--- config.mk ---
export PLATFORM = asap7
export DESIGN_NAME = zmc_alu_ctrl
export DESIGN_NICKNAME = d
export VERILOG_FILES = /design/src/rtl/zmc_alu_ctrl.sv
export SDC_FILE = /design/constraint.sdc
export NUM_CORES = 1
export LEC_CHECK = 0
export BUFFER_PORTS_ARGS = -buffer_cell BUFx2_ASAP7_75t_R
export CAP_MARGIN = 20
export CORE_MARGIN = 1
export CORE_UTILIZATION = 40
export CORNER = BC
export CTS_BUF_LIST = BUFx2_ASAP7_75t_R BUFx4_ASAP7_75t_R BUFx8_ASAP7_75t_R
export DETAILED_ROUTE_END_ITERATION = 8
export SYNTH_ARGS = -nofsm -noshare
export SYNTH_HDL_FRONTEND = slang
export SYNTH_SLANG_ARGS = --single-unit
--- constraint.sdc ---
# times in ps, capacitances in fF
create_clock -name clk -period 215 [get_ports clk]
set_input_delay 10.75 -clock clk [delete_from_list [all_inputs] [get_ports clk]]
set_output_delay 10.75 -clock clk [all_outputs]
set_load 1 [all_outputs]
--- src/rtl/zmc_alu_ctrl.sv ---
// ---------------------------------------------------------------------------
// zmc_alu_ctrl
// Issue controller between the instruction sequencer and the 16-bit ALU.
// Takes one operation at a time, holds the opcode on the ALU for the whole
// operation, completes single-cycle ops in one EXEC cycle, waits on the ALU
// valid strobe for mul/div ops (with a timeout), owns the architectural flag
// register, and returns result/flags/error over a valid/ready response port.
//
// Ports
//   clk, reset                  clock, synchronous active-high reset
//   req_valid/req_ready         request handshake (ready only in IDLE)
//   req_a, req_b, req_op        operands and opcode (op[7:6]==2'b11 -> mul/div)
//   req_flag_we                 commit op flags to flag register on success
//   rsp_valid/rsp_ready         response handshake
//   rsp_lo, rsp_hi              result halves (hi = 0 for single-cycle ops)
//   rsp_flags, rsp_err          {Z,S,C,OVR} of the op, mul/div timeout
//   flags_out, busy             flag register, state != IDLE
//   alu_*_out                   operands/opcode/flag register to the ALU
//   alu_*_in                    result, flags and valid strobe from the ALU
// ---------------------------------------------------------------------------
module zmc_alu_ctrl #(
  parameter int                DATA_WL = 16,
  parameter int                OP_WL   = 8,
  parameter logic [OP_WL-1:0]  NOP_OP  = 8'h00,
  parameter int                TIMEOUT = 64
) (
  input  logic               clk,
  input  logic               reset,
  // request
  input  logic               req_valid,
  output logic               req_ready,
  input  logic [DATA_WL-1:0] req_a,
  input  logic [DATA_WL-1:0] req_b,
  input  logic [OP_WL-1:0]   req_op,
  input  logic               req_flag_we,
  // response
  output logic               rsp_valid,
  input  logic               rsp_ready,
  output logic [DATA_WL-1:0] rsp_lo,
  output logic [DATA_WL-1:0] rsp_hi,
  output logic [3:0]         rsp_flags,
  output logic               rsp_err,
  // status
  output logic [3:0]         flags_out,
  output logic               busy,
  // to ALU
  output logic [DATA_WL-1:0] alu_a_out,
  output logic [DATA_WL-1:0] alu_b_out,
  output logic [OP_WL-1:0]   alu_op_out,
  output logic               alu_z_flag_out,
  output logic               alu_s_flag_out,
  output logic               alu_c_flag_out,
  output logic               alu_ovr_flag_out,
  // from ALU
  input  logic [DATA_WL-1:0] alu_c_in,
  input  logic               alu_z_flag_in,
  input  logic               alu_s_flag_in,
  input  logic               alu_c_flag_in,
  input  logic               alu_ovr_flag_in,
  input  logic               alu_valid_in
);

  // Counter is at least 7 bits and always wide enough for TIMEOUT-1.
  localparam int CNT_W = ($clog2(TIMEOUT) > 7) ? $clog2(TIMEOUT) : 7;
  localparam logic [CNT_W-1:0] CNT_LAST = CNT_W'(TIMEOUT - 1);
  localparam logic [CNT_W-1:0] CNT_MAX  = '1;

  typedef enum logic [1:0] {
    S_IDLE    = 2'd0,
    S_EXEC    = 2'd1,
    S_WAIT_MD = 2'd2,
    S_DONE    = 2'd3
  } state_t;

  state_t             state_q;
  logic [DATA_WL-1:0] a_q, b_q;
  logic [OP_WL-1:0]   alu_op_q;
  logic               we_q;
  logic [CNT_W-1:0]   cnt_q, cnt_d;
  logic [DATA_WL-1:0] prev_q;
  logic [DATA_WL-1:0] lo_q, hi_q;
  logic [3:0]         rflags_q;
  logic               err_q;
  logic [3:0]         flags_q;

  logic [3:0]         alu_flags;
  logic               req_is_md;

  assign alu_flags = {alu_z_flag_in, alu_s_flag_in, alu_c_flag_in, alu_ovr_flag_in};
  assign req_is_md = (req_op[OP_WL-1:OP_WL-2] == 2'b11);

  // Saturating increment; the FSM leaves WAIT_MD at CNT_LAST so saturation
  // only matters if TIMEOUT is set right at the counter's range.
  assign cnt_d = (cnt_q == CNT_MAX) ? cnt_q : cnt_q + 1'b1;

  always_ff @(posedge clk) begin
    if (reset) begin
      state_q  <= S_IDLE;
      a_q      <= '0;
      b_q      <= '0;
      alu_op_q <= NOP_OP;
      we_q     <= 1'b0;
      cnt_q    <= '0;
      prev_q   <= '0;
      lo_q     <= '0;
      hi_q     <= '0;
      rflags_q <= '0;
      err_q    <= 1'b0;
      flags_q  <= '0;
    end else begin
      case (state_q)
        S_IDLE: begin
          if (req_valid) begin
            a_q      <= req_a;
            b_q      <= req_b;
            alu_op_q <= req_op;   // opcode stays on the ALU until completion
            we_q     <= req_flag_we;
            cnt_q    <= '0;
            state_q  <= req_is_md ? S_WAIT_MD : S_EXEC;
          end
        end
        S_EXEC: begin
          lo_q     <= alu_c_in;
          hi_q     <= '0;
          rflags_q <= alu_flags;
          err_q    <= 1'b0;
          if (we_q) flags_q <= alu_flags;
          alu_op_q <= NOP_OP;
          state_q  <= S_DONE;
        end
        S_WAIT_MD: begin
          // ALU presents the low half the cycle before it raises valid with
          // the high half, so keep one cycle of history.
          prev_q <= alu_c_in;
          if (alu_valid_in) begin
            hi_q     <= alu_c_in;
            lo_q     <= prev_q;
            rflags_q <= alu_flags;
            err_q    <= 1'b0;
            if (we_q) flags_q <= alu_flags;
            alu_op_q <= NOP_OP;
            state_q  <= S_DONE;
          end else if (cnt_q == CNT_LAST) begin
            // Abort: zero result, error set, flag register untouched.
            hi_q     <= '0;
            lo_q     <= '0;
            rflags_q <= '0;
            err_q    <= 1'b1;
            alu_op_q <= NOP_OP;
            state_q  <= S_DONE;
          end else begin
            cnt_q <= cnt_d;
          end
        end
        S_DONE: begin
          if (rsp_ready) state_q <= S_IDLE;
        end
        default: begin
          state_q  <= S_IDLE;
          alu_op_q <= NOP_OP;
        end
      endcase
    end
  end

  assign req_ready = (state_q == S_IDLE);
  assign busy      = (state_q != S_IDLE);
  assign rsp_valid = (state_q == S_DONE);
  assign rsp_lo    = lo_q;
  assign rsp_hi    = hi_q;
  assign rsp_flags = rflags_q;
  assign rsp_err   = err_q;
  assign flags_out = flags_q;

  assign alu_a_out        = a_q;
  assign alu_b_out        = b_q;
  assign alu_op_out       = alu_op_q;
  assign alu_z_flag_out   = flags_q[3];
  assign alu_s_flag_out   = flags_q[2];
  assign alu_c_flag_out   = flags_q[1];
  assign alu_ovr_flag_out = flags_q[0];

endmodule

==> impl_metrics.yaml, run 1 <==
global_routing:
  track_usage: 0.0908
  grt_pass1_vias: 5847
  grt_max_degree: 43
  grt_first_pass_wirelength_mm: 2.73
  grt.overflow.total: 0
sta:
  tightestPinTransition_ps: 86.5
  worst_clock_skew_ps: 3.92
  max_freq_mhz: 4880
  setup_violations: 0
  tns_ps: 0
  fin_ws_ps: 10.1
  hold_ws_ps: 2.05
  fin_crit_sh: 0.953
  relSlewSlack: 0.730
  rsz0062_at_grt: "no"
  period_minus_slack_ps: 205
  slew_viol_final: 0
  finalHoldViolCount: 0
worst_setup_path:
  crit-reg2reg-capture: "flags_out[2]$_SDFFE_PP0P_"
  reg2reg_setup_slack_ps: 10
  r2r_cells: 6
  r2r_start: "state_q[0]$_SDFFE_PP0P_"
  worstSetupPathType: "flip-flop to flip-flop"
  path_cells: "INVx1 > OR3x1 > BUFx3 > AO21x1 > AOI211x1 > BUFx2"
  cpLargestDelayFamily: "buffers and inverters"
  cp_slowest_stage_delay_ps: 59
  cpMaxStageDelayCell: "DFFHQNx1"
  crit_path_start_kind: "flip-flop"
  cp-end-kind: "flip-flop"
  crit_arrival_ps: 250
  cp_data_required_time_ps: 260
  path_max_fanout: 7
  critPathBufInv: 3
min_path:
  holdPathEnd: "alu_b_out[7]$_SDFFE_PP0P_"
  holdPathStages: 4
  min-delay-path-class: "input pin to flip-flop"
  hold_path_startpoint: "req_b[7]"
logic_synthesis:
  synth_cell_types: 26
  avgSynthCellArea_um2: 0.131
  synth_warnings: 1
  synth_area_um2: 69.8
  yosys_register_bits: 107
  syn_inst: 532
  synth-seq-area-share: 0.447
  syn_nets: 598
placement:
  preCtsSetupSlack_ps: 17.8
  dp_cells: 745
  portBuffers: 153
  gp_congestion: 0.553
  dp_hpwl_mm: 1.16
  place_area_um2: 81.4
die:
  die_w_um: 15.2
  core_um2: 171
  die_area_um2: 231
  die_h_um: 15.2
  rows: 48
  start_util: 0.409
  io_pins: 154
routing:
  drt_wl_total_mm: 1.72
  vias: 5995
  drtIter0Drc: 136
  wire_per_inst_um: 1.85
  drtPass1Iterations: 4
  viasPerCell: 6.45
  ant_nets: 0
  drc: 0
finish:
  fin_cells: 930
  design_area_um2: 95.7
  fin_nets: 895
  diodes: 0
  layout-drive-gt1-share: 0.561
  synthToLayoutAreaGrowth_pct: 37.1
  final_util: 0.561
cts:
  clk_latency_ps: 51
  clockBufferDepth: 2
  clock_sinks: 107
  clk_pin_slew_ps: 24
  cts_tree: "built"
  cts-root-buf: "BUFx4"
  cts_setup_buffers: 0
  cts_buffers: 9
  cts_max_level: 3
power:
  power_leakage_nw: 56.2
  power.density_nw_per_um2: 20000
  ir_worst_vdd_uv: 4910
  report.power.total_mw: 1.91
job:
  drv_cap: 0
run_status:
  outcome: "complete, no violations"
==> where the power goes <==
| group | switching (mW) | leakage (nW) | internal [mW] | total, mW |
|---|---|---|---|---|
| Clock | 0.277 | 1.43 | 0.164 | 0.441 |
| Combinational | 0.268 | 37.3 | 0.311 | 0.579 |
| Sequential | 0.0339 | 17.4 | 0.861 | 0.895 |
==> logic make-up (layout without fill, tap and decap cells) <==
| logic type | Yosys count | in the layout | synth area share |
|---|---|---|---|
| AO/OA/AOI/OAI | 173 | 173 | 0.303 |
| buffers and inverters | 159 | 461 | 0.125 |
| flip-flops | 107 | 107 | 0.447 |
| AND/OR/NAND/NOR | 93 | 93 | 0.125 |
==> tightest hold or removal path, stage by stage <==
cell and delay (ps):
BUFx2 11, BUFx2 12, BUFx2 12, OA211x2 21
==> what timing repair did <==
item,4_1_cts,5_1_grt
hold buffers,153,16
hold endpoints to repair,101,13
endpoints found under the setup margin,0,16
resized for setup,0,3
==> sequential cells by signal, summed over array words and instances (netlist names), 7 cells and up <==
signal / cells
alu_a_out: 16
prev_q: 16
alu_op_out: 8
alu_b_out: 16
rsp_hi: 16
rsp_lo: 16
cnt_q: 7
==> synthesized netlist by cell type (all sizes together) <==
master  instances  area share
NAND2           6      0.0075
OR2            34       0.043
OR4             3      0.0046
OR3             2      0.0025
AO21           28       0.035
OA211          66        0.11
OA31            1      0.0031
INV           107       0.067
AND4           16       0.023
DFFHQN        107        0.45
BUF            52       0.058
OA21            5      0.0073
AND5            8       0.013
AOI221          1      0.0029
AND3            8       0.010
NOR2           13       0.016
NAND3           1      0.0023
OAI21           4      0.0067
AOI21          21       0.035
AO31            2      0.0067
AND2            2      0.0025
AOI211         25       0.063
AO32           20       0.033
==> worst max path at each step <==
stage               slack [ps]                         to  cells past startpoint                    start
floorplan                   10       rsp_err$_SDFFE_PP0P_                      6    cnt_q[0]$_SDFFE_PP0P_
global placement            21    rsp_hi[10]$_SDFFE_PP0P_                      4  state_q[1]$_SDFFE_PP0P_
detailed placement          18  flags_out[0]$_SDFFE_PP0P_                      5  state_q[0]$_SDFFE_PP0P_
CTS                          9     rsp_hi[2]$_SDFFE_PP0P_                      5  state_q[1]$_SDFFE_PP0P_
global route                 2  rsp_flags[2]$_SDFFE_PP0P_                      6  state_q[0]$_SDFFE_PP0P_
finish                      10  flags_out[2]$_SDFFE_PP0P_                      6  state_q[0]$_SDFFE_PP0P_
==> routing by layer <==
metal,routed length (µm),global-route usage
M2,658,0.197
M3,827,0.185
M4,152,0.0292
M5,78,0.0309
M6,0,0
M7,0,0
==> cell type report <==
| type | instances | area [µm²] |
|---|---|---|
| sequential | 107 | 31.2 |
| fill | 883 | 75.0 |
| multi-input combinational | 266 | 30.1 |
| clock inverter | 5 | 0.539 |
| tap | 96 | 2.80 |
| inverter | 107 | 4.68 |
| clock buffer | 11 | 1.27 |
| timing repair buffer | 338 | 25.2 |
==> cell usage in the layout, fill, tap and decap left out, types with 4 or more instances in the layout <==
cell / instances
AO21x1: 28
OA211x2: 66
BUFx4: 9
OR2x2: 34
BUFx6f: 5
NAND2x1: 4
AO32x1: 20
DFFHQNx1: 107
AND3x1: 8
AOI211x1: 25
AND5x1: 8
OA21x2: 5
AOI21x1: 21
AND4x1: 16
BUFx3: 11
INVx1: 107
NOR2x1: 12
BUFx2: 322
OAI21x1: 4
Power figures use the tool's default switching activity.
==> run 2, diff against run 1 <==
Settings changed: ABC_AREA set to 1.
==> impl_metrics.yaml, run 2 <==
cts:
  clockBufferDepth: 2
  cts-root-buf: "BUFx4"
  cts_tree: "built"
  cts_max_level: 3
  clock_sinks: 107
  holdBufCountCts: 135
  cts_buffers: 9
  clk_pin_slew_ps: 24
  cts_setup_buffers: 0
  clk_latency_ps: 51
  cts_resized: 0
worst_setup_path:
  cp-end-kind: "flip-flop"
  path_max_fanout: 26
  worstSetupPathType: "flip-flop to flip-flop"
  path_cells: "BUFx3 > INVx1 > AND3x1 > BUFx6f > NAND2x1 > NAND2x1 > OAI21x1 > NOR2x2"
  cpLargestDelayFamily: "buffers and inverters"
  cp_data_required_time_ps: 257
  critPathBufInv: 3
  cp_slowest_stage_delay_ps: 51
  crit_top_cell: "NAND2x1"
  crit_path_start_kind: "flip-flop"
  crit_arrival_ps: 245
  cpMaxStageDelayCell: "DFFHQNx1"
global_routing:
  grt_max_degree: 42
  grt_first_pass_wirelength_mm: 2.80
  track_usage: 0.0824
  grt.overflow.total: 0
  grt_pass1_vias: 6031
logic_synthesis:
  avgSynthCellArea_um2: 0.123
  synth-main-ff-cell: "DFFHQNx1"
  synth_warnings: 1
  ys_async_sr_fraction: 0
  synth_top_area_cell: "DFFHQNx1"
  synth-seq-area-share: 0.399
  synth_common_cells: "116 x INVx1, 107 x DFFHQNx1, 106 x NAND2x1"
  yosysMostFrequentCell: "INVx1"
  yosysTopAreaCellShare: 0.399
  synth_area_um2: 78.2
  yosys_register_bits: 107
  syn_inst: 636
  syn_nets: 702
  synthTopCellsByArea: "DFFHQNx1 40%, OA21x2 13%, NAND2x1 12%, INVx1 6.5%, AOI21x1 5.5%"
  synth_cell_types: 26
job:
  drv_cap: 0
finish:
  final_cell_mix: "289 x BUFx2, 115 x INVx1, 107 x DFFHQNx1, 106 x NAND2x1, 101 x OA21x2"
  diodes: 0
  fillCellCount: 1018
  multi_input_area_um2: 38.1
  layout_commonest_cell: "BUFx2"
  design_area_um2: 103
  final_util: 0.535
  seqCellArea_um2: 31.2
  synthToLayoutAreaGrowth_pct: 31.3
  layout-drive-gt1-share: 0.522
  fin_nets: 983
die:
  die_w_um: 16.0
  die_area_um2: 255
  io_pins: 154
  core_um2: 192
  die_h_um: 16.0
  start_util: 0.407
  rows: 51
min_path:
  min-delay-path-class: "input pin to flip-flop"
sta:
  worst_clock_skew_ps: 3.81
  tightestPinTransition_ps: 123
  tns_ps: 0
  setup_violations: 0
  rsz0062_at_grt: "no"
  slew_viol_final: 0
  hold_ws_ps: 2.84
  fin_crit_sh: 0.942
  finalHoldViolCount: 0
  relSlewSlack: 0.616
  period_minus_slack_ps: 203
  max_freq_mhz: 4940
power:
  ir_worst_vdd_uv: 5210
  power_leakage_nw: 63.4
  report.power.total_mw: 2.49
  power.density_nw_per_um2: 24200
routing:
  drc: 0
  vias: 6016
  drt_wl_total_mm: 1.70
  wire_per_inst_um: 1.66
  drtIter0Drc: 72
  viasPerCell: 5.88
  drtPass1Iterations: 4
  ant_nets: 0
placement:
  dp_hpwl_mm: 1.17
  portBuffers: 153
  gp_congestion: 0.550
  place_area_um2: 91.1
run_status:
  outcome: "complete, no violations"
## run 2: cell count changes after synthesis, sizes merged, moves of 11 or more
cell	previous run	this run
AO21	28	2
OR2	34	1
NAND2	6	109
AOI21	21	37
BUF	52	41
AOI211	25	0
AO32	20	0
OA211	66	1
OAI21	4	28
OA21	5	101
AND4	16	0
AND2	2	28
NOR2	13	42
INV	107	118
## run 2: metrics by stage
stage,worst slack [ps],cells
global placement,13.8,872
detailed placement,11.2,872
floorplan,9.56,636
CTS,12.4,1023
global route,4.55,1024
finish,12.4,1024
## run 2: final timing paths
path	startpoint	end	slack (ps)	cells past startpoint
worst max-delay path	state_q[1]$_SDFFE_PP0P_	rsp_lo[13]$_SDFFE_PP0P_	12	8
worst min-delay path	alu_c_in[14]	prev_q[14]$_SDFFE_PP0P_	3	4
worst max register to register	state_q[1]$_SDFFE_PP0P_	rsp_lo[13]$_SDFFE_PP0P_	12	8
worst min register to register	cnt_q[5]$_SDFFE_PP0P_	cnt_q[5]$_SDFFE_PP0P_	37	1
## run 2: logic make-up after synthesis
logic type / Yosys count / share of synthesized area
flip-flops: 107 / 0.399
AO/OA/AOI/OAI: 169 / 0.233
buffers and inverters: 159 / 0.113
AND/OR/NAND/NOR: 201 / 0.255
## run 2: power breakdown
group	switching (mW)	total, mW	internal, mW
Clock	0.281	0.405	0.125
Sequential	0.0556	1.02	0.961
Combinational	0.550	1.07	0.516
Total	0.886	2.49	1.60
## run 2: cell type report
cell class / instances / share of cell area
multi-input cells: 370 / 0.371
well taps: 102 / 0.0290
repair buffers: 311 / 0.230
clock inverters: 7 / 0.00625
inverters: 118 / 0.0507
clock buffers: 9 / 0.00895
flip-flops and latches: 107 / 0.304
## run 2: tightest hold or removal path: cells and delay by family
kind / cells / cell delay, ps
compound gates: 1 / 16
buf+inv: 3 / 39
## run 2: layer usage
metal  GRT usage  wire [µm]  up-vias
M7             0          0        -
M6             0          0        0
M5        0.0341         86        0
M4        0.0290        154       84
M3         0.155        764      305
M2         0.186        696     3115
M1             -          -     2512
==> run 3, diff against run 2 <==
Settings changed: BUFFER_PORTS_ARGS -buffer_cell BUFx2_ASAP7_75t_R to unset, DONT_BUFFER_PORTS set to 1.
==> impl_metrics.yaml, run 3 (synthesized netlist as in run 2, its figures left out) <==
run_status:
  outcome: "complete, no violations"
placement:
  dp_hpwl_mm: 1.10
  place_area_um2: 79.7
  gp_congestion: 0.537
  portBuffers: 0
finish:
  synthToLayoutAreaGrowth_pct: 25.6
  final_cell_mix: "221 x BUFx2, 115 x INVx1, 107 x DFFHQNx1, 106 x NAND2x1, 101 x OA21x2"
  design_area_um2: 98.2
  fillCellCount: 916
  diodes: 0
  fin_nets: 914
  layout-drive-gt1-share: 0.483
  layout_commonest_cell: "BUFx2"
global_routing:
  grt.overflow.total: 0
  grt_max_degree: 37
  track_usage: 0.0782
  grt_first_pass_wirelength_mm: 2.62
  grt_pass1_vias: 5317
job:
  drv_cap: 0
routing:
  viasPerCell: 5.98
  drtPass1Iterations: 4
  routed-wl-m3_um: 795
  drt_wl_total_mm: 1.71
  vias: 5709
  m4_length_um: 170
  ant_nets: 0
  drt-m2-wl_um: 649
  drtIter0Drc: 62
  wire_per_inst_um: 1.79
  drc: 0
min_path:
  min-delay-path-class: "input pin to flip-flop"
  hold_path_startpoint: "alu_c_in[8]"
worst_setup_path:
  cp-end-kind: "flip-flop"
  worstSetupPathType: "flip-flop to flip-flop"
  crit_path_start_kind: "flip-flop"
  reg2reg_setup_slack_ps: 8
  cp_data_required_time_ps: 259
  crit_arrival_ps: 251
  path_max_fanout: 10
  crit-reg2reg-capture: "rsp_hi[15]$_SDFFE_PP0P_"
  r2r_start: "cnt_q[3]$_SDFFE_PP0P_"
  crit_start: "cnt_q[3]$_SDFFE_PP0P_"
  r2r_cells: 8
  critPathCapture: "rsp_hi[15]$_SDFFE_PP0P_"
sta:
  period_minus_slack_ps: 207
  tightestPinTransition_ps: 179
  max_freq_mhz: 4830
  fin_crit_sh: 0.963
  finalHoldViolCount: 0
  slew_viol_final: 0
  tns_ps: 0
  worst_clock_skew_ps: 3.65
  relSlewSlack: 0.441
  rsz0062_at_grt: "no"
  hold_ws_ps: 2.53
  setup_violations: 0
die:
  start_util: 0.407
  core_um2: 192
  die_area_um2: 255
  die_w_um: 16.0
  io_pins: 154
  die_h_um: 16.0
  rows: 51
cts:
  cts_buffers: 9
  clk_pin_slew_ps: 24
  clk_latency_ps: 51
  cts-root-buf: "BUFx4"
  clockBufferDepth: 2
  cts_max_level: 3
  clock_sinks: 107
  cts_tree: "built"
power:
  power.density_nw_per_um2: 25200
  power_leakage_nw: 60.0
  report.power.total_mw: 2.48
  ir_worst_vdd_uv: 6090
==> run 3: worst min-delay path by stage <==
stage                                             to  slack [ps]  cells after the start
after floorplan              rsp_hi[15]$_SDFFE_PP0P_          16                      2
after global placement         cnt_q[1]$_SDFFE_PP0P_          14                      1
after detailed placement     rsp_hi[15]$_SDFFE_PP0P_          14                      1
after CTS                 alu_b_out[11]$_SDFFE_PP0P_         -31                      2
after global routing          rsp_hi[8]$_SDFFE_PP0P_        0.07                      5
final                         rsp_hi[8]$_SDFFE_PP0P_           3                      5
==> run 3: final cells by class <==
type / instances / area, µm² / area share
clock inverter: 6 / 1.28 / 0.0131
multi-input combinational: 370 / 38.1 / 0.388
sequential: 107 / 31.2 / 0.318
tap: 102 / 2.97 / 0.0303
clock buffer: 10 / 1.09 / 0.0111
timing repair buffer: 242 / 18.4 / 0.187
inverter: 118 / 5.21 / 0.0530
==> run 3: worst max-delay path, stage by stage (launching register included) <==
cell and delay [ps]:
DFFHQNx1 51, NOR2x1 25, NAND2x2 20, OAI21x1 14, NAND2x2 24, BUFx3 25
NAND2x1 8, AOI21x1 9, BUFx2 17
==> run 3: power breakdown <==
group,switching [mW],total (mW),internal [mW]
combinational,0.547,1.03,0.478
clock,0.288,0.436,0.149
sequential,0.0534,1.02,0.962
total,0.888,2.48,1.59
==> run 3: metrics by stage <==
stage	instances	worst slack [ps]	util
floorplan	636	9.56	-
global placement	718	14.7	0.416
detailed placement	718	11.9	0.416
CTS	884	8.81	0.485
global route	955	0.314	0.512
finish	955	7.98	0.512
==> run 3: timing repair <==
item                                   in CTS  in global routing
endpoints found under the hold margin     107                 29
hold buffers                              150                 71
resized for setup                           0                  0
setup buffers                               0                  0
==> run 3: routing by layer <==
metal,vias to the layer above,global-route usage,share of wire
M1,2374,-,-
M2,2916,0.170,0.38
M3,317,0.147,0.47
M4,102,0.0358,0.10
M5,0,0.0317,0.054
M6,0,0,0
M7,-,0,0
